The PDK used here is ASAP7 with modified .lib files: the timing, capacitance and power values were changed, while the .lef, .gds and wire RC files are unchanged. All results below are for the modified .lib, and differ from what the original PDK gives.

## src/rtl/lc3_memaccess_ctrl.sv

```systemverilog
`default_nettype none
// ============================================================================
//  Module   : lc3_memaccess_ctrl
//  Function : LC3 MemAccess-stage sequencer. Runs one LD/LDI/ST/STI per start
//             pulse over a req/ack data-memory bus. Indirect ops chain a
//             pointer read and a second access. A watchdog aborts accesses
//             that are never acknowledged.
//  Revision : 1.0 - initial release
// ============================================================================
module lc3_memaccess_ctrl #(
  parameter int TIMEOUT = 15
) (
  input  logic        clock,
  input  logic        reset,
  input  logic        start,
  input  logic [1:0]  op,
  input  logic [15:0] M_Addr,
  input  logic [15:0] M_Data,
  output logic        busy,
  output logic        done,
  output logic        err,
  output logic [15:0] memout,
  output logic [15:0] DMem_addr,
  output logic [15:0] Dmem_din,
  output logic        DMem_rd,
  output logic        DMem_req,
  input  logic        DMem_ack,
  input  logic [15:0] DMem_dout
);

  localparam logic [1:0] OP_LD  = 2'b00;
  localparam logic [1:0] OP_LDI = 2'b01;
  localparam logic [1:0] OP_ST  = 2'b10;

  // Abort fires on the last allowed request cycle if no ack arrives in it.
  localparam logic [7:0] WD_LAST = 8'(TIMEOUT - 1);

  typedef enum logic [2:0] {
    IDLE = 3'd0,
    ACC1 = 3'd1,
    PTR  = 3'd2,
    ACC2 = 3'd3,
    DONE = 3'd4
  } state_t;

  state_t      state_q, state_d;
  logic [1:0]  op_q, op_d;
  logic [15:0] addr_q, addr_d;
  logic [15:0] din_q, din_d;
  logic        rd_q, rd_d;
  logic [15:0] ptr_q, ptr_d;
  logic [15:0] memout_q, memout_d;
  logic        err_q, err_d;
  logic [7:0]  wd_q, wd_d;

  // Status and request strobes are decoded straight from the state register.
  assign busy      = (state_q != IDLE);
  assign done      = (state_q == DONE);
  assign err       = err_q;
  assign DMem_req  = (state_q == ACC1) || (state_q == ACC2);
  assign DMem_addr = addr_q;
  assign Dmem_din  = din_q;
  assign DMem_rd   = rd_q;
  assign memout    = memout_q;

  // Next-state, bus-register and watchdog computation.
  always_comb begin
    state_d  = state_q;
    op_d     = op_q;
    addr_d   = addr_q;
    din_d    = din_q;
    rd_d     = rd_q;
    ptr_d    = ptr_q;
    memout_d = memout_q;
    err_d    = 1'b0;
    wd_d     = wd_q;

    unique case (state_q)
      IDLE: begin
        if (start) begin
          op_d    = op;
          addr_d  = M_Addr;
          // STI reads its pointer first, so only a plain ST writes in ACC1.
          rd_d    = (op != OP_ST);
          // Store data is captured for both store flavours; loads leave it.
          if (op[1]) din_d = M_Data;
          state_d = ACC1;
        end
      end
      ACC1: begin
        if (DMem_ack) begin
          if (op_q == OP_LD) begin
            memout_d = DMem_dout;
            state_d  = DONE;
          end else if (op_q == OP_ST) begin
            state_d  = DONE;
          end else begin
            ptr_d    = DMem_dout;
            state_d  = PTR;
          end
        end else if (wd_q == WD_LAST) begin
          err_d   = 1'b1;
          state_d = DONE;
        end
      end
      PTR: begin
        // Bus registers switch here so they are settled when req rises again.
        addr_d  = ptr_q;
        rd_d    = (op_q == OP_LDI);
        state_d = ACC2;
      end
      ACC2: begin
        if (DMem_ack) begin
          if (op_q == OP_LDI) memout_d = DMem_dout;
          state_d = DONE;
        end else if (wd_q == WD_LAST) begin
          err_d   = 1'b1;
          state_d = DONE;
        end
      end
      DONE: begin
        state_d = IDLE;
      end
      default: begin
        state_d = IDLE;
      end
    endcase

    if (state_d != state_q) begin
      wd_d = 8'd0;
    end else if (DMem_req && !DMem_ack) begin
      wd_d = wd_q + 8'd1;
    end
  end

  // State and datapath registers with asynchronous active-low reset.
  always_ff @(posedge clock or negedge reset) begin
    if (!reset) begin
      state_q  <= IDLE;
      op_q     <= 2'b00;
      addr_q   <= 16'h0000;
      din_q    <= 16'h0000;
      rd_q     <= 1'b1;
      ptr_q    <= 16'h0000;
      memout_q <= 16'h0000;
      err_q    <= 1'b0;
      wd_q     <= 8'd0;
    end else begin
      state_q  <= state_d;
      op_q     <= op_d;
      addr_q   <= addr_d;
      din_q    <= din_d;
      rd_q     <= rd_d;
      ptr_q    <= ptr_d;
      memout_q <= memout_d;
      err_q    <= err_d;
      wd_q     <= wd_d;
    end
  end

endmodule
`default_nettype wire
```

## config.mk

```make
export PLATFORM = asap7
export DESIGN_NAME = lc3_memaccess_ctrl
export DESIGN_NICKNAME = d
export VERILOG_FILES = /design/src/rtl/lc3_memaccess_ctrl.sv
export SDC_FILE = /design/constraint.sdc
export NUM_CORES = 1
export LEC_CHECK = 0
export ABC_AREA = 1
export BC_NLDM_LIB_FILES = /design/modified/asap7sc7p5t_AO_RVT_FF_nldm_211120.lib /design/modified/asap7sc7p5t_INVBUF_RVT_FF_nldm_220122.lib /design/modified/asap7sc7p5t_OA_RVT_FF_nldm_211120.lib /design/modified/asap7sc7p5t_SIMPLE_RVT_FF_nldm_211120.lib /design/modified/asap7sc7p5t_SEQ_RVT_FF_nldm_220123.lib
export BUFFER_PORTS_ARGS = -buffer_cell BUFx4_ASAP7_75t_R
export CAP_MARGIN = 20
export CORE_ASPECT_RATIO = 0.8
export CORE_MARGIN = 1
export CORE_UTILIZATION = 39
export CORNER = BC
export CTS_BUF_LIST = BUFx4_ASAP7_75t_R BUFx8_ASAP7_75t_R
export CTS_CLUSTER_SIZE = 28
export DETAILED_ROUTE_END_ITERATION = 10
export PLACE_DENSITY_LB_ADDON = 0.05
export SYNTH_ARGS = -nofsm -noshare
export SYNTH_HDL_FRONTEND = slang
export SYNTH_SLANG_ARGS = --single-unit
```

## constraint.sdc

```tcl
# times in ps, capacitances in fF
create_clock -name clock -period 120 [get_ports clock]
set_clock_uncertainty 10 [all_clocks]
set_input_delay 24 -clock clock [delete_from_list [all_inputs] [get_ports clock]]
set_output_delay 24 -clock clock [all_outputs]
set_load 5 [all_outputs]
```

## asap7_excerpts/config.mk

```make
# Some lines of asap7/config.mk
# The design's config.mk overrides what is set with ?=.
export DONT_USE_CELLS          = *x1p*_ASAP7* *xp*_ASAP7*
export DONT_USE_CELLS          += SDF* ICG*
export IO_PLACER_H             ?= M4
export IO_PLACER_V             ?= M5
export MIN_ROUTING_LAYER       ?= M2
export MIN_CLK_ROUTING_LAYER   ?= M4
export MAX_ROUTING_LAYER       ?= M7
```

## asap7_excerpts/tech.lef

```lef
# Some lines of asap7/lef/asap7_tech_1x_201209.lef
LAYER M1
  TYPE ROUTING ;
  DIRECTION VERTICAL ;
  PITCH 0.036 ;
  WIDTH 0.018 ;
END M1
LAYER M2
  TYPE ROUTING ;
  DIRECTION HORIZONTAL ;
  WIDTH 0.018 ;
  PITCH 0.045 0.036 ;
END M2
LAYER M3
  TYPE ROUTING ;
  DIRECTION VERTICAL ;
  PITCH 0.036 ;
  WIDTH 0.018 ;
END M3
LAYER M4
  TYPE ROUTING ;
  DIRECTION HORIZONTAL ;
  PITCH 0.048 ;
  WIDTH 0.024 ;
END M4
LAYER M5
  TYPE ROUTING ;
  DIRECTION VERTICAL ;
  PITCH 0.048 ;
  WIDTH 0.024 ;
END M5
LAYER M6
  TYPE ROUTING ;
  DIRECTION HORIZONTAL ;
  PITCH 0.064 ;
  WIDTH 0.032 ;
END M6
LAYER M7
  TYPE ROUTING ;
  DIRECTION VERTICAL ;
  PITCH 0.064 ;
  WIDTH 0.032 ;
  TYPE ROUTING ;
  DIRECTION VERTICAL ;
END M7
# Some lines of asap7/lef/asap7sc7p5t_28_R_1x_220121a.lef
SITE asap7sc7p5t
  CLASS CORE ;
  SIZE 0.054 BY 0.270 ;
END asap7sc7p5t
```

## asap7_excerpts/setRC.tcl

```tcl
# Some lines of asap7/setRC.tcl
# kohm/um and fF/um, for estimates until the routed wires are extracted.
set_layer_rc -layer M2 -resistance 4.62311E-02 -capacitance 1.84542E-01
set_layer_rc -layer M3 -resistance 3.63251E-02 -capacitance 1.53955E-01
set_layer_rc -layer M4 -resistance 2.03083E-02 -capacitance 1.89434E-01
set_layer_rc -layer M5 -resistance 1.93005E-02 -capacitance 1.71593E-01
set_layer_rc -layer M6 -resistance 1.18619E-02 -capacitance 1.76146E-01
set_layer_rc -layer M7 -resistance 1.25311E-02 -capacitance 1.47030E-01
set_wire_rc -signal -resistance 3.23151E-02 -capacitance 1.73323E-01
set_wire_rc -clock -resistance 5.13971E-02 -capacitance 1.44549E-01
```

## asap7_excerpts/modified/cells.lib

```liberty
/* modified .lib: these are not the original PDK's values */
/* Excerpt of the modified library that the flow read. It holds, for a selection of cell families,
   the type with the most instances after synthesis of the first run. Some cells of the worst setup
   path after layout of the first run are included. Delay tables are given for some arcs of that
   path, cut to the rows and columns near its slews and loads. The other tables are samples, cut to
   their first index points. All files have the units and conditions of the first. Everything else
   is left out. */
/* /design/modified/asap7sc7p5t_AO_RVT_FF_nldm_211120.lib (modified) */
library (asap7sc7p5t_AO_RVT_FF_nldm_211120) {
  delay_model : table_lookup;
  capacitive_load_unit (1,ff);
  leakage_power_unit : "1pW";
  time_unit : "1ps";
  voltage_unit : "1V";
  nom_voltage : 0.77;
  lu_table_template (delay_template_7x7_x1) {
    variable_1 : input_net_transition;
    variable_2 : total_output_net_capacitance;
  }
  power_lut_template (power_template_7x7_x1) {
    variable_1 : input_transition_time;
    variable_2 : total_output_net_capacitance;
  }
  cell (AO21x1_ASAP7_75t_R) {
    area : 0.08748;
    leakage_power () {
      value : 46.7486;
    }
    pin (Y) {
      direction : output;
      function : "(A1 * A2) + (B)";
      max_capacitance : 46.08;
      timing () {
        related_pin : "A1";
        timing_sense : positive_unate;
        timing_type : combinational;
        cell_rise (delay_template_7x7_x1) {
          index_1 ("5, 10");
          index_2 ("0.72, 1.44, 2.88");
          values ( \
            "8.24469, 9.76565, 12.4899", \
            "8.83174, 10.3552, 13.0759" \
          );
        }
      }
      internal_power () {
        related_pin : "B";
        when : "(!A1 * !A2)";
        rise_power (power_template_7x7_x1) {
          index_1 ("5, 10, 20");
          index_2 ("0.72, 1.44, 2.88");
          values ( \
            "0.183108, 0.191722, 0.199192", \
            "0.174316, 0.181404, 0.189136", \
            "0.169168, 0.175593, 0.183759" \
          );
        }
      }
    }
    pin (A1) {
      direction : input;
      capacitance : 0.564207;
    }
    pin (A2) {
      direction : input;
      capacitance : 0.577097;
    }
    pin (B) {
      direction : input;
      capacitance : 0.577361;
    }
  }
}
/* /design/modified/asap7sc7p5t_INVBUF_RVT_FF_nldm_220122.lib (modified) */
library (asap7sc7p5t_INVBUF_RVT_FF_nldm_211120) {
  lu_table_template (delay_template_7x7_x1) {
    variable_1 : input_net_transition;
    variable_2 : total_output_net_capacitance;
  }
  cell (BUFx3_ASAP7_75t_R) {
    area : 0.08748;
    leakage_power () {
      value : 109.591;
    }
    pin (Y) {
      direction : output;
      function : "A";
      max_capacitance : 92.16;
    }
    pin (A) {
      direction : input;
      capacitance : 0.610291;
    }
  }
  cell (BUFx6f_ASAP7_75t_R) {
    area : 0.1458;
    pin (Y) {
      direction : output;
      function : "A";
      max_capacitance : 184.32;
      timing () {
        related_pin : "A";
        timing_sense : positive_unate;
        timing_type : combinational;
        cell_rise (delay_template_7x7_x1) {
          index_1 ("5, 10, 20");
          index_2 ("2.88, 5.76, 11.52");
          values ( \
            "7.60213, 8.75724, 10.7547", \
            "8.67354, 9.8228, 11.803", \
            "10.3975, 11.5601, 13.5488" \
          );
        }
      }
    }
    pin (A) {
      direction : input;
      capacitance : 1.17318;
    }
  }
  cell (INVx1_ASAP7_75t_R) {
    area : 0.04374;
    leakage_power () {
      value : 34.5732;
    }
    pin (Y) {
      direction : output;
      function : "!A";
      max_capacitance : 46.08;
    }
    pin (A) {
      direction : input;
      capacitance : 0.485438;
    }
  }
  cell (INVx3_ASAP7_75t_R) {
    area : 0.0729;
    pin (Y) {
      direction : output;
      function : "!A";
      max_capacitance : 92.16;
      timing () {
        related_pin : "A";
        timing_sense : negative_unate;
        timing_type : combinational;
        cell_rise (delay_template_7x7_x1) {
          index_1 ("5, 10, 20");
          index_2 ("1.44, 2.88, 5.76");
          values ( \
            "3.16406, 4.12528, 6.01441", \
            "4.0324, 5.28805, 7.26595", \
            "5.27261, 6.91363, 9.50818" \
          );
        }
      }
    }
    pin (A) {
      direction : input;
      capacitance : 1.39121;
    }
  }
}
/* /design/modified/asap7sc7p5t_OA_RVT_FF_nldm_211120.lib (modified) */
library (asap7sc7p5t_OA_RVT_FF_nldm_211120) {
  lu_table_template (delay_template_7x7_x1) {
    variable_1 : input_net_transition;
    variable_2 : total_output_net_capacitance;
  }
  cell (OA21x2_ASAP7_75t_R) {
    area : 0.10206;
    leakage_power () {
      value : 134.968;
    }
    pin (Y) {
      direction : output;
      function : "(A1 * B) + (A2 * B)";
      max_capacitance : 92.16;
      timing () {
        related_pin : "A1";
        timing_sense : positive_unate;
        timing_type : combinational;
        cell_rise (delay_template_7x7_x1) {
          index_1 ("5, 10, 20");
          index_2 ("1.44, 2.88, 5.76");
          values ( \
            "9.15246, 10.6333, 13.1699", \
            "10.0077, 11.4889, 14.0235", \
            "11.6473, 13.1133, 15.6427" \
          );
        }
      }
    }
    pin (A1) {
      direction : input;
      capacitance : 0.445217;
    }
    pin (A2) {
      direction : input;
      capacitance : 0.466913;
    }
    pin (B) {
      direction : input;
      capacitance : 0.458151;
    }
  }
}
/* /design/modified/asap7sc7p5t_SIMPLE_RVT_FF_nldm_211120.lib (modified) */
library (asap7sc7p5t_SIMPLE_RVT_FF_nldm_250407) {
  lu_table_template (delay_template_7x7) {
    variable_1 : input_net_transition;
    variable_2 : total_output_net_capacitance;
  }
  power_lut_template (power_template_7x7) {
    variable_1 : input_transition_time;
    variable_2 : total_output_net_capacitance;
  }
  cell (AND2x2_ASAP7_75t_R) {
    area : 0.08748;
    cell_leakage_power : 100.528;
    leakage_power () {
      value : 100.528;
    }
    pin (Y) {
      direction : output;
      function : "(A * B)";
      max_capacitance : 92.16;
      timing () {
        related_pin : "A";
        timing_sense : positive_unate;
        timing_type : combinational;
        cell_rise (delay_template_7x7) {
          index_1 ("5, 10, 20");
          index_2 ("1.44, 2.88, 5.76");
          values ( \
            "11.8744, 13.9077, 17.4151", \
            "12.667, 14.6983, 18.2011", \
            "14.0815, 16.1236, 19.6367" \
          );
        }
      }
    }
    pin (A) {
      direction : input;
      capacitance : 0.475043;
    }
    pin (B) {
      direction : input;
      capacitance : 0.484689;
    }
  }
  cell (NAND2x1_ASAP7_75t_R) {
    area : 0.08748;
    cell_leakage_power : 74.4833;
    leakage_power () {
      value : 74.4833;
    }
    pin (Y) {
      direction : output;
      function : "(!A) + (!B)";
      max_capacitance : 46.08;
    }
    pin (A) {
      direction : input;
      capacitance : 0.949502;
    }
    pin (B) {
      direction : input;
      capacitance : 0.950884;
    }
  }
  cell (NAND2x2_ASAP7_75t_R) {
    area : 0.1458;
    pin (Y) {
      direction : output;
      function : "(!A) + (!B)";
      max_capacitance : 92.16;
      timing () {
        related_pin : "B";
        timing_sense : negative_unate;
        timing_type : combinational;
        cell_rise (delay_template_7x7) {
          index_1 ("5, 10, 20");
          index_2 ("1.44, 2.88");
          values ( \
            "5.26432, 7.00727", \
            "6.57607, 8.33478", \
            "8.44135, 10.7608" \
          );
        }
      }
    }
    pin (A) {
      direction : input;
      capacitance : 1.8472;
    }
    pin (B) {
      direction : input;
      capacitance : 1.95515;
    }
  }
  cell (NOR2x1_ASAP7_75t_R) {
    area : 0.08748;
    cell_leakage_power : 33.0285;
    leakage_power () {
      value : 33.0285;
    }
    pin (Y) {
      direction : output;
      function : "(!A * !B)";
      max_capacitance : 46.08;
      internal_power () {
        related_pin : "B";
        rise_power (power_template_7x7) {
          index_1 ("5, 10, 20");
          index_2 ("0.72, 1.44, 2.88");
          values ( \
            "0.582777, 0.596245, 0.607077", \
            "0.567803, 0.578972, 0.593691", \
            "0.565157, 0.570824, 0.580211" \
          );
        }
      }
    }
    pin (A) {
      direction : input;
      capacitance : 0.827974;
    }
    pin (B) {
      direction : input;
      capacitance : 0.839184;
    }
  }
  cell (NOR2x2_ASAP7_75t_R) {
    area : 0.1458;
    pin (Y) {
      direction : output;
      function : "(!A * !B)";
      max_capacitance : 92.16;
      timing () {
        related_pin : "A";
        timing_sense : negative_unate;
        timing_type : combinational;
        cell_fall (delay_template_7x7) {
          index_1 ("5, 10");
          index_2 ("1.44, 2.88, 5.76");
          values ( \
            "4.64487, 5.85051, 8.17038", \
            "5.65926, 6.87722, 9.21056" \
          );
        }
      }
    }
    pin (A) {
      direction : input;
      capacitance : 1.60232;
    }
    pin (B) {
      direction : input;
      capacitance : 1.6922;
    }
  }
  cell (OR2x2_ASAP7_75t_R) {
    area : 0.08748;
    cell_leakage_power : 92.9151;
    leakage_power () {
      value : 92.9151;
    }
    pin (Y) {
      direction : output;
      function : "(A) + (B)";
      max_capacitance : 92.16;
      timing () {
        related_pin : "A";
        timing_sense : positive_unate;
        timing_type : combinational;
        cell_rise (delay_template_7x7) {
          index_1 ("5, 10, 20");
          index_2 ("1.44, 2.88");
          values ( \
            "11.2841, 13.1448", \
            "12.5171, 14.3729", \
            "14.8409, 16.6967" \
          );
        }
      }
    }
    pin (A) {
      direction : input;
      capacitance : 0.476519;
    }
    pin (B) {
      direction : input;
      capacitance : 0.474795;
    }
  }
  cell (TIEHIx1_ASAP7_75t_R) {
    area : 0.04374;
    cell_leakage_power : 0.614041;
    leakage_power () {
      value : 0.614041;
    }
    pin (H) {
      direction : output;
      function : "1";
    }
  }
  cell (XNOR2x2_ASAP7_75t_R) {
    area : 0.16038;
    cell_leakage_power : 148.19;
    leakage_power () {
      value : 148.19;
    }
    pin (Y) {
      direction : output;
      function : "(A * B) + (!A * !B)";
      max_capacitance : 92.16;
      timing () {
        related_pin : "A";
        timing_sense : non_unate;
        timing_type : combinational;
        cell_rise (delay_template_7x7) {
          index_1 ("5, 10, 20");
          index_2 ("1.44, 2.88, 5.76");
          values ( \
            "15.1368, 16.792, 19.7637", \
            "15.9802, 17.6394, 20.608", \
            "17.4564, 19.1134, 22.0898" \
          );
        }
      }
    }
    pin (A) {
      direction : input;
      capacitance : 0.725101;
    }
    pin (B) {
      direction : input;
      capacitance : 0.679608;
    }
  }
}
/* /design/modified/asap7sc7p5t_SEQ_RVT_FF_nldm_220123.lib (modified) */
library (asap7sc7p5t_SEQ_RVT_FF_nldm_220123) {
  lu_table_template (delay_template_7x7) {
    variable_1 : input_net_transition;
    variable_2 : total_output_net_capacitance;
  }
  power_lut_template (passive_power_template_7x1) {
    variable_1 : input_transition_time;
  }
  cell (DFFASRHQNx1_ASAP7_75t_R) {
    area : 0.37908;
    leakage_power () {
      value : 143.003;
    }
    pin (QN) {
      direction : output;
      function : "IQN";
      max_capacitance : 46.08;
      timing () {
        related_pin : "CLK";
        timing_sense : non_unate;
        timing_type : rising_edge;
        cell_fall (delay_template_7x7) {
          index_1 ("10, 20, 40");
          index_2 ("0.72, 1.44, 2.88");
          values ( \
            "31.9659, 35.2614, 40.5674", \
            "34.3197, 37.6101, 42.9232", \
            "37.8058, 41.0934, 46.3988" \
          );
        }
      }
    }
    pin (CLK) {
      direction : input;
      capacitance : 0.417616;
      internal_power () {
        when : "(!D * !RESETN * !SETN * !QN)";
        rise_power (passive_power_template_7x1) {
          index_1 ("5, 10");
          values ( \
            "0.304395, 0.299991" \
          );
        }
      }
    }
    pin (D) {
      direction : input;
      capacitance : 0.517446;
    }
    pin (RESETN) {
      direction : input;
      capacitance : 0.666414;
    }
    pin (SETN) {
      direction : input;
      capacitance : 0.966502;
    }
    ff (IQN,IQNN) {
      clear : "!SETN";
      clocked_on : "CLK";
      next_state : "!D";
      preset : "!RESETN";
    }
  }
}
```

(results with the modified .lib)
# After elaboration in Yosys (flattened, before gate mapping)
# Cells that the tools add are included.
# totals
reg_bits	79
latch_bits	0
mem_bits_rw	0
romBits	0
out_inout_bits	53
wordCells	62
mem_count	0
# classes
add_sub_neg	1
mul	0
n_div	0
order_cmp	0
n_eq_ne	14
n_shift	0
muxes	21
bitwise	2
reduce_logical	15
# ops
cell	count
$mux W16	5
$pmux W16 S2	2
$mux W3	6
$mux W8	2
$pmux W3 S4	1
$add A8 B1 Y8 const B	1
$eq A8 B4 Y1 const B	1
$ne A2 B2 Y1 const B	4
$eq A3 B2 Y1 const B	2
$reduce_bool A2 Y1	3
$reduce_and A5 Y1	1
$mux W1	4
$ne A2 B1 Y1 const B	2
$reduce_and A2 Y1	2
$reduce_and A4 Y1	1
$eq A3 B1 Y1 const B	1
$eq A3 B3 Y1 const B	1
$logic_not A3 Y1	1
$ne A3 B3 Y1	1
$reduce_and A3 Y1	1
$reduce_bool A3 Y1	1
$eq A2 B1 Y1 const B	1
$eq A2 B2 Y1 const B	1
$logic_not A2 Y1	1
6 further kinds	7

# Logic depth before layout (Yosys ltp)
# Gate-level depths: netlist of the first run.
# logic_depth
word_depth	7
ltp_mapped	8

# Worst setup path after synthesis of the first run
# No wires, ideal clock.
# synth_timing
path_kind	flip-flop to flip-flop
from	reg state_q[0]
to	reg din_q[10], in the netlist Dmem_din[10]
arrival_time_ps	112.9
path_slack_ps	-15.0
stages_incl_launch_ff	8
period_less_slack_ps	135.0
cell_sequence	DFFASRHQNx1 -> INVx3 -> NOR2x2 -> NAND2x2 -> NOR2x2 -> NAND2x2 -> BUFx6f -> OA21x2
# synth_via
elab_chain_len	2
# synth_rtl
element	line	source
start: declaration	46	state_t state_q, state_d;
start signal: assignment	149	state_q <= state_d;
$logic_not A3 Y1	78	unique case (state_q)
$reduce_and A3 Y1 (no source line)	n/a	
end signal: assignment	152	din_q <= din_d;
end: declaration	49	logic [15:0] din_q, din_d;
# Every way passes these cells.
# A chain may end at the register's enable or synchronous reset.

# Final worst setup path of the first run
# layout_timing
from	reg state_q[0]
to	out busy
# layout_via
elab_chain_len	1
# layout_rtl
element	line	source
$reduce_bool A3 Y1	57	assign busy = (state_q != IDLE);
end: declaration	19	output logic busy,
# Every way passes these cells.

# The excerpt's cells in the synthesized netlist of the first run
# synth_cell_usage
cell_type	count	area_um2
DFFASRHQNx1	79	29.947
NOR2x1	65	5.686
INVx1	61	2.668
AO21x1	35	3.062
OA21x2	17	1.735
NAND2x1	9	0.787
BUFx3	7	0.612
NOR2x2	4	0.583
AND2x2	4	0.350
NAND2x2	3	0.437
INVx3	2	0.146
XNOR2x2	1	0.160
BUFx6f	1	0.146
OR2x2	1	0.087
TIEHIx1	1	0.044
other types (11)	66	7.961
total	356	54.413

# Worst setup path after layout of the first run, arc by arc
# Loads are pin plus wire capacitance. Wire resistance can move a delay away from a plain table lookup.
# layout_path_start
path_kind	flip-flop to output port
launch_clock_arrival_ps	30.1
# layout_arcs
cell_type	pins	edges	input_wire_delay_ps	input_slew_ps	fanout	load_fF	arc_delay_ps	t_out_ps
DFFASRHQNx1	CLK->QN	rise->fall	0.0	11.1	2	1.47	35.6	65.7
BUFx3	A->Y	fall->fall	0.1	16.2	2	2.19	11.2	77.0
INVx3	A->Y	fall->rise	0.2	5.1	2	2.38	3.7	80.9
NOR2x2	A->Y	rise->fall	0.2	4.9	2	2.70	5.6	86.8
NAND2x2	B->Y	fall->rise	0.2	7.3	2	1.48	5.9	92.8
BUFx3	A->Y	rise->rise	0.1	8.1	2	2.08	9.0	101.9
BUFx6f	A->Y	rise->rise	0.2	5.2	1	5.13	8.4	110.5
# layout_capture
arrival_time_ps	110.8
required_time_ps	86.0
path_slack_ps	-24.8

(results with the modified .lib)
==> flow_metrics.py, run 1 <==
metrics = {
    "clock_network": {
        "cts_buffer_depth": 2,
        "h-tree-depth": 3,
        "clk_latency_ps": 30,
        "cts_tree": "built",
        "cts.clk_slew.worst_paths_ps": 11,
        "cts_root_buf": "BUFx4",
        "cts_num_sinks": 79,
        "cts_buffers": 9,
    },
    "critical_path": {
        "critPathArrivalTime_ps": 111,
        "max_stage_delay_ps": 36,
        "cpMostUsedCell": "BUFx3",
        "r2r_slack_ps": -21,
        "ff2ff_path_depth": 11,
        "worstSetupEndpointType": "output port",
        "worst_ep_required_time_ps": 86,
        "r2r_start": "state_q[2]",
        "crit_type": "reg -> out",
        "cp_max_fo": 2,
        "path_cells": "BUFx3, INVx3, NOR2x2, NAND2x2, BUFx3, BUFx6f",
        "worstSetupStartpointType": "flop",
        "critPathBufInv": 4,
        "cp_top_family": "flip-flops",
        "r2r_end": "Dmem_din[10]",
        "cp_slowest_cell": "DFFASRHQNx1",
    },
    "pwr": {
        "p_seq_share_pct": 25.5,
        "p_int_uw": 4450,
        "p_total_uw": 6600,
        "power_switching_share_pct": 32.6,
        "ir_drop_uv": 15800,
        "clockPowerShare_pct": 9.5,
        "switchingPower_uw": 2150,
        "pwr-share-comb_pct": 64.9,
        "power.density_mw_per_mm2": 72600,
        "leakage_uw": 0.0405,
    },
    "timing": {
        "max_freq_ghz": 6.90,
        "holdWs_ps": 1.56,
        "setup_viol": 80,
        "hold_viol": 0,
        "final.min_clock_period_ps": 145,
        "maxSlewHeadroom_pct": 72.5,
        "worst_slew_pin_slew_ps": 87.9,
        "rsz0062_at_grt": "yes",
        "fin_crit_sh_pct": 121,
        "setup_ws_ps": -24.8,
        "drv_slew": 0,
    },
    "yosys": {
        "ys.warnings.count": 1,
        "synth.distinct_cells": 26,
        "synth_area_per_cell_um2": 0.153,
        "syn_inst": 356,
        "synth.yosys.seq_area_share_pct": 55.0,
        "yosys_register_bits": 79,
        "syn_area_um2": 54.4,
    },
    "layout": {
        "diodes": 0,
        "syn_to_final_growth_pct": 67.2,
        "drive_above_1_share_pct": 52.0,
        "fin_nets": 780,
    },
    "hold_path": {
        "hp-class": "in -> reg",
        "min_to": "DMem_addr[11]",
        "min_path_cells": 3,
        "worstHoldStart": "M_Addr[11]",
    },
    "die": {
        "die_w_um": 15.2,
        "io_pins": 107,
        "die_y_um": 12.6,
        "std_cell_rows": 38,
        "coreArea_um2": 135,
        "die-area_um2": 191,
        "initial_core_util_pct": 40.3,
    },
    "flow_run": {
        "cap_violations": 0,
    },
    "place": {
        "gp_congestion": 0.555,
        "dpl.hpwl_um": 863,
        "place_worst_setup_slack_ps": -11.3,
        "portBuffers": 106,
    },
    "run_status": {
        "violations": "setup timing",
        "status": "complete, but fails checks",
    },
    "global_routing": {
        "grt_util_all_layers_pct": 8.52,
        "grt_pass1_wl_um": 2100,
        "grt_pass1_vias": 4494,
        "overflow": 0,
        "grt_max_degree": 34,
    },
    "route": {
        "drt-wirelength-per-cell_um": 1.60,
        "drcViolationCount": 0,
        "detail_route.iter0.violations": 102,
        "ant_nets": 0,
        "viasPerCell": 5.67,
        "wl_um": 1300,
        "num_vias": 4576,
        "drt-pass1-iter-count": 3,
    },
}
[tightest hold or removal path, stage by stage]
cell	delay (ps)
BUFx2	7
BUFx4	11
AO221x1	10
[how the worst max path moves through the flow]
stage | cells after the start | startpoint | end
6_report | 6 | state_q[0] | busy
5_1_grt | 6 | state_q[2] | busy
4_1_cts | 6 | state_q[2] | busy
3_5_place_dp | 7 | state_q[0] | Dmem_din[2]
3_3_place_gp | 7 | state_q[0] | Dmem_din[2]
2_1_floorplan | 7 | state_q[0] | Dmem_din[10]
[metrics by stage]
step / TNS (ps) / cells / cell area, um^2 / util [%]
2_1_floorplan: -357 / 434 / 58.9 / -
3_3_place_gp: -232 / 637 / 74.3 / 55.0
3_5_place_dp: -317 / 637 / 74.3 / 55.0
4_1_cts: -955 / 781 / 86.9 / 64.3
5_1_grt: -1639 / 807 / 91.0 / 67.3
6_report: -1252 / 807 / 91.0 / 67.3
[cells by family after synthesis]
family          count (synthesis)  share of synthesized area, %
flops                          79                          55.0
simple gates                   92                          16.1
xor+xnor                        2                         0.589
buf+inv                        81                          7.93
compound gates                101                          20.3
other cells                     1                        0.0804
[what timing repair did]
item                       in CTS  in global routing
pin swaps                      12                 11
setup endpoints to repair      88                121
gates cloned                    6                  0
hold buffers                   96                  9
hold endpoints to repair       99                  9
resized for setup              45                 61
setup buffers                  27                 18
[cell type report]
class                   count  area [um^2]
tie cells                  79         3.46
flip-flops and latches     79         29.9
well taps                  76         2.22
clock buffers              10         1.09
repair buffers            296         28.7
fillers                   698         44.2
multi-input cells         196         22.2
inverters                  65         3.00
clock inverters             6        0.394
[power by group through the flow]
stage / sequential (uW) / clock (uW) / combinational, uW
after floorplan: 1680 / 0 / 2060
after global placement: 1700 / 0 / 3270
after detailed placement: 1700 / 0 / 3290
after CTS: 1670 / 639 / 3870
after global routing: 1710 / 664 / 4430
final: 1690 / 628 / 4290
[layer usage]
layer,wire [um],global-route usage (%)
M6,0,0
M3,635,16.6
M4,112,3.30
M7,0,0
M5,60,3.20
M2,486,19.0
[cells in the final DEF (no fill, tap or decap), drive strengths merged]
master / synthesis / layout
DFFASRHQN: 79 / 79
AO21: 35 / 35
AOI21: 17 / 17
XNOR2: 1 / 1
XOR2: 1 / 1
AO221: 16 / 16
OA21: 17 / 17
NAND2: 12 / 13
NOR2: 69 / 69
OR2: 1 / 1
OAI21: 15 / 15
NOR3: 3 / 3
AOI211: 1 / 1
INV: 65 / 71
NAND3: 1 / 1
AND2: 4 / 4
BUF: 16 / 306
TIEHI: 1 / 79
AND3: 2 / 2
[Yosys cell counts]
cell type	n	area (um^2)
AOI21x1	17	1.98
OR2x2	1	0.0875
NAND3x1	1	0.160
AOI211x1	1	0.175
OAI21x1	15	1.75
INVx3	2	0.146
DFFASRHQNx1	79	29.9
BUFx2	7	0.510
AO221x1	16	2.33
NOR2x2	4	0.583
NOR3x1	3	0.481
NAND2x1	9	0.787
BUFx6f	1	0.146
AND2x2	4	0.350
BUFx4f	1	0.117
AO21x1	35	3.06
NAND2x2	3	0.437
OA21x2	17	1.74
XNOR2x2	1	0.160
AND3x1	2	0.175
BUFx3	7	0.612
TIEHIx1	1	0.0437
NOR2x1	65	5.69
INVx1	61	2.67
INVx2	2	0.117
XOR2x2	1	0.160
[state kept, by name, indices dropped and copies added (netlist names)]
register / cells
DMem_addr: 16
DMem_rd: 1
Dmem_din: 16
err: 1
memout: 16
op_q: 2
ptr_q: 16
state_q: 3
wd_q: 8
No activity file was read; power rests on OpenSTA's default activity.
==> inputs of run 2 (changes only) <==
HOLD_SLACK_MARGIN = 6.0   (was unset)
(results with the modified .lib)
==> flow_metrics.py, run 2 (synthesis results as in run 1) <==
metrics = {
    "die": {
        "io_pins": 107,
        "die_y_um": 12.6,
        "initial_core_util_pct": 40.3,
        "std_cell_rows": 38,
        "die-area_um2": 191,
        "die_w_um": 15.2,
        "coreArea_um2": 135,
    },
    "critical_path": {
        "cp_max_fo": 2,
        "worst_ep_required_time_ps": 86,
        "worstSetupStartpointType": "flop",
        "critPathArrivalTime_ps": 111,
        "crit_type": "reg -> out",
        "worstSetupEndpointType": "output port",
    },
    "timing": {
        "holdWs_ps": 7.42,
        "maxSlewHeadroom_pct": 72.7,
        "fin_crit_sh_pct": 121,
        "drv_slew": 0,
        "setup_viol": 80,
        "rsz0062_at_grt": "yes",
        "final.min_clock_period_ps": 145,
        "setup_ws_ps": -25.1,
        "hold_viol": 0,
        "max_freq_ghz": 6.89,
        "worst_slew_pin_slew_ps": 87.3,
    },
    "layout": {
        "final_common_cell": "BUFx2",
        "fin_nets": 781,
        "fillers": 707,
        "drive_above_1_share_pct": 52.0,
        "final_cell_mix": "108 x BUFx2, 79 x DFFASRHQNx1, 79 x TIEHIx1",
        "syn_to_final_growth_pct": 67.3,
        "seq_area_um2": 29.9,
        "multi_input_area_um2": 22.2,
        "diodes": 0,
    },
    "route": {
        "drt-wirelength-per-cell_um": 1.60,
        "drt-pass1-iter-count": 4,
        "drcViolationCount": 0,
        "num_vias": 4582,
        "wl_um": 1290,
        "viasPerCell": 5.67,
        "ant_nets": 0,
        "detail_route.iter0.violations": 135,
    },
    "hold_path": {
        "hp-class": "in -> reg",
    },
    "clock_network": {
        "h-tree-depth": 3,
        "cts_buffers": 9,
        "clk_latency_ps": 31,
        "cts_tree": "built",
        "cts_buffer_depth": 2,
        "cts.clk_slew.worst_paths_ps": 12,
        "cts_root_buf": "BUFx4",
        "cts_num_sinks": 79,
    },
    "flow_run": {
        "cap_violations": 0,
    },
    "place": {
        "dpl.hpwl_um": 863,
        "portBuffers": 106,
        "place_worst_setup_slack_ps": -11.3,
        "gp_congestion": 0.555,
    },
    "global_routing": {
        "grt_util_all_layers_pct": 8.55,
        "overflow": 0,
        "grt_pass1_wl_um": 2110,
        "grt_pass1_vias": 4535,
        "grt_max_degree": 35,
    },
    "pwr": {
        "ir_drop_uv": 14400,
        "leakage_uw": 0.0405,
        "power.density_mw_per_mm2": 72500,
    },
    "run_status": {
        "violations": "setup timing",
        "status": "complete, but fails checks",
    },
}
[run 2: path summary, 6_finish.rpt]
check,from,endpoint,cells after the start,slack [ps]
min reg2reg,memout[3],memout[3],2,26
max reg2reg,state_q[0],Dmem_din[10],11,-21
min,DMem_dout[9],memout[9],5,7
max in group asynchronous,reset,DMem_rd,5,42
max,state_q[0],busy,6,-25
min in group asynchronous,reset,DMem_addr[3],5,13
[run 2: what timing repair did]
item / 4_1_cts / 5_1_grt
endpoints found under the setup margin: 88 / 121
pin swaps: 12 / 12
resized for setup: 45 / 60
gates cloned: 6 / 0
hold endpoints to repair: 107 / 1
setup buffers: 27 / 18
hold buffers: 105 / 1
[run 2: report_power, final]
part           switching, uW  internal [uW]  total [uW]
clock                    302            327         629
combinational           1640           2650        4280
sequential               212           1470        1690
total                   2150           4440        6600
[run 2: worst max-delay path, stage by stage, from the launching register on]
cell and delay (ps):
DFFASRHQNx1 36, BUFx3 11, INVx3 4, NOR2x2 6, NAND2x2 6, BUFx3 9, BUFx6f 8
[run 2: metrics by stage]
stage / total power, uW / util (%) / setup TNS (ps) / std cells / area [um^2]
after floorplan: 3750 / - / -357 / 434 / 58.9
after global placement: 4960 / 55.0 / -232 / 637 / 74.3
after detailed placement: 4990 / 55.0 / -317 / 637 / 74.3
after CTS: 6190 / 64.8 / -955 / 790 / 87.6
after global routing: 6790 / 67.3 / -1637 / 808 / 91.0
final: 6600 / 67.3 / -1247 / 808 / 91.0
[run 2: cell type report]
| type | instances | share of cell area (%) |
|---|---|---|
| clock buffers | 10 | 1.20 |
| clock inverters | 6 | 0.432 |
| inverters | 65 | 3.30 |
| flip-flops and latches | 79 | 32.9 |
| multi-input cells | 196 | 24.4 |
| well taps | 76 | 2.43 |
| repair buffers | 297 | 31.6 |
| tie cells | 79 | 3.80 |
[run 2: layer usage]
metal	up-vias	wire length, um	global-route usage [%]
M1	1793	-	-
M2	2481	479	18.8
M3	236	636	16.7
M4	72	117	3.49
M5	0	57	3.20
M6	0	0	0
M7	-	0	0
==> inputs of run 3 (changes only) <==
CELL_PAD_IN_SITES_DETAIL_PLACEMENT = 1   (was unset)
CELL_PAD_IN_SITES_GLOBAL_PLACEMENT = 1   (was unset)
(results with the modified .lib)
==> flow_metrics.py, run 3 (synthesis results as in run 1) <==
metrics = {
    "critical_path": {
        "cp_max_fo": 3,
        "crit_type": "reg -> out",
        "worstSetupEndpointType": "output port",
        "worstSetupStartpointType": "flop",
        "critPathArrivalTime_ps": 109,
        "worst_ep_required_time_ps": 86,
    },
    "layout": {
        "syn_to_final_growth_pct": 72.9,
        "finish.utilization_pct": 69.6,
        "final_common_cell": "BUFx2",
        "fin_cells": 836,
        "multi_input_area_um2": 22.3,
        "drive_above_1_share_pct": 54.6,
        "fin_nets": 809,
        "seq_area_um2": 29.9,
        "finalInstanceArea_um2": 94.1,
        "fillers": 1050,
        "final_cell_mix": "121 x BUFx2, 79 x DFFASRHQNx1, 79 x TIEHIx1",
        "diodes": 0,
    },
    "die": {
        "std_cell_rows": 38,
        "die-area_um2": 191,
        "die_y_um": 12.6,
        "io_pins": 107,
        "die_w_um": 15.2,
        "coreArea_um2": 135,
        "initial_core_util_pct": 40.3,
    },
    "pwr": {
        "leakage_uw": 0.0426,
        "power.density_mw_per_mm2": 74600,
        "ir_drop_uv": 17200,
    },
    "place": {
        "dpl.hpwl_um": 910,
        "place_area_um2": 73.7,
        "portBuffers": 106,
        "gp_congestion": 0.556,
        "place_inst": 632,
    },
    "route": {
        "m2_length_um": 649,
        "dr_wl_m4_um": 156,
        "viasPerCell": 6.07,
        "detail_route.iter0.violations": 169,
        "wl_um": 1830,
        "drt-wirelength-per-cell_um": 2.19,
        "wl_m3_um": 977,
        "drt-pass1-iter-count": 5,
        "drcViolationCount": 0,
        "ant_nets": 0,
        "num_vias": 5073,
    },
    "flow_run": {
        "cap_violations": 0,
    },
    "global_routing": {
        "grt_pass1_wl_um": 2550,
        "overflow": 0,
        "grt_pass1_vias": 4885,
        "grt_util_all_layers_pct": 10.5,
        "grt_max_degree": 37,
    },
    "timing": {
        "max_freq_ghz": 6.97,
        "fin_crit_sh_pct": 120,
        "maxSlewHeadroom_pct": 74.2,
        "rsz0062_at_grt": "yes",
        "drv_slew": 0,
        "setup_viol": 93,
        "finalSetupTns_ps": -1158,
        "final.min_clock_period_ps": 143,
        "worst_slew_pin_slew_ps": 82.7,
        "hold_viol": 0,
        "setup_ws_ps": -23.4,
    },
    "clock_network": {
        "cts_buffer_depth": 2,
        "cts_buffers": 9,
        "cts_num_sinks": 79,
        "clk_latency_ps": 33,
        "h-tree-depth": 3,
        "cts_tree": "built",
        "cts.clk_slew.worst_paths_ps": 16,
        "cts_root_buf": "BUFx4",
    },
    "run_status": {
        "violations": "setup timing",
        "status": "complete, but fails checks",
    },
    "hold_path": {
        "hp-class": "in -> reg",
    },
}
==> run 3: cell types whose count changed in the layout (fill, tap and decap cells not counted), moves of 2 or more <==
cell / before / now
BUFx3: 55 / 73
BUFx2: 108 / 121
BUFx4: 76 / 64
BUFx4f: 23 / 31
INVx1: 61 / 56
INVx2: 3 / 5
INVx5: 1 / 3
==> run 3: critical path: stages, from the launching register on <==
cell	delay [ps]
DFFASRHQNx1	39
INVx3	7
NOR2x2	7
NAND2x2	7
BUFx6f	9
BUFx6f	8
==> run 3: cell type report <==
class / count / area share [%]
sequential: 79 / 31.8
multi-input combinational: 196 / 23.7
tie: 79 / 3.67
clock inverter: 6 / 0.837
tap: 76 / 2.36
inverter: 65 / 3.22
timing repair buffer: 325 / 33.2
clock buffer: 10 / 1.16
==> run 3: metal layers <==
| layer | global-route usage (%) | share of wire [%] | vias up |
|---|---|---|---|
| M1 | - | - | 1849 |
| M5 | 2.86 | 2.7 | 0 |
| M6 | 0 | 0 | 0 |
| M4 | 3.30 | 8.5 | 70 |
| M2 | 23.0 | 35 | 2819 |
| M7 | 0 | 0 | - |
| M3 | 22.2 | 53 | 335 |
==> run 3: final timing paths <==
path                       cells past startpoint          start          to  slack, ps
min in group asynchronous                      5          reset    ptr_q[8]         11
max in group asynchronous                      5          reset     DMem_rd         36
hold / removal                                 5  DMem_dout[12]  memout[12]          7
setup / recovery                               5     state_q[2]        busy        -23
setup reg to reg                              10     state_q[2]  memout[15]        -19
hold reg to reg                                2      memout[1]   memout[1]         26
==> run 3: repair_timing <==
| action | CTS | global route |
|---|---|---|
| hold buffers | 120 | 0 |
| resized for setup | 63 | 70 |
| setup endpoints to repair | 78 | 127 |
| cloned | 6 | 3 |
| pin swaps | 6 | 10 |
| setup buffers | 24 | 37 |
| hold endpoints to repair | 108 | 0 |
==> run 3: stage by stage <==
step                hold WS [ps]  power (uW)  setup slack (ps)
finish                      6.62        7020             -23.4
global route                6.14        7200             -27.4
CTS                         6.02        6270             -22.6
detailed placement          17.5        4920             -7.28
global placement            18.1        4890             -5.33
floorplan                  -7.67        3750             -14.8
==> run 3: where the power goes <==
group,switching (uW),internal [uW]
clock network,339,345
logic,1780,2830
registers,250,1470
total,2370,4650
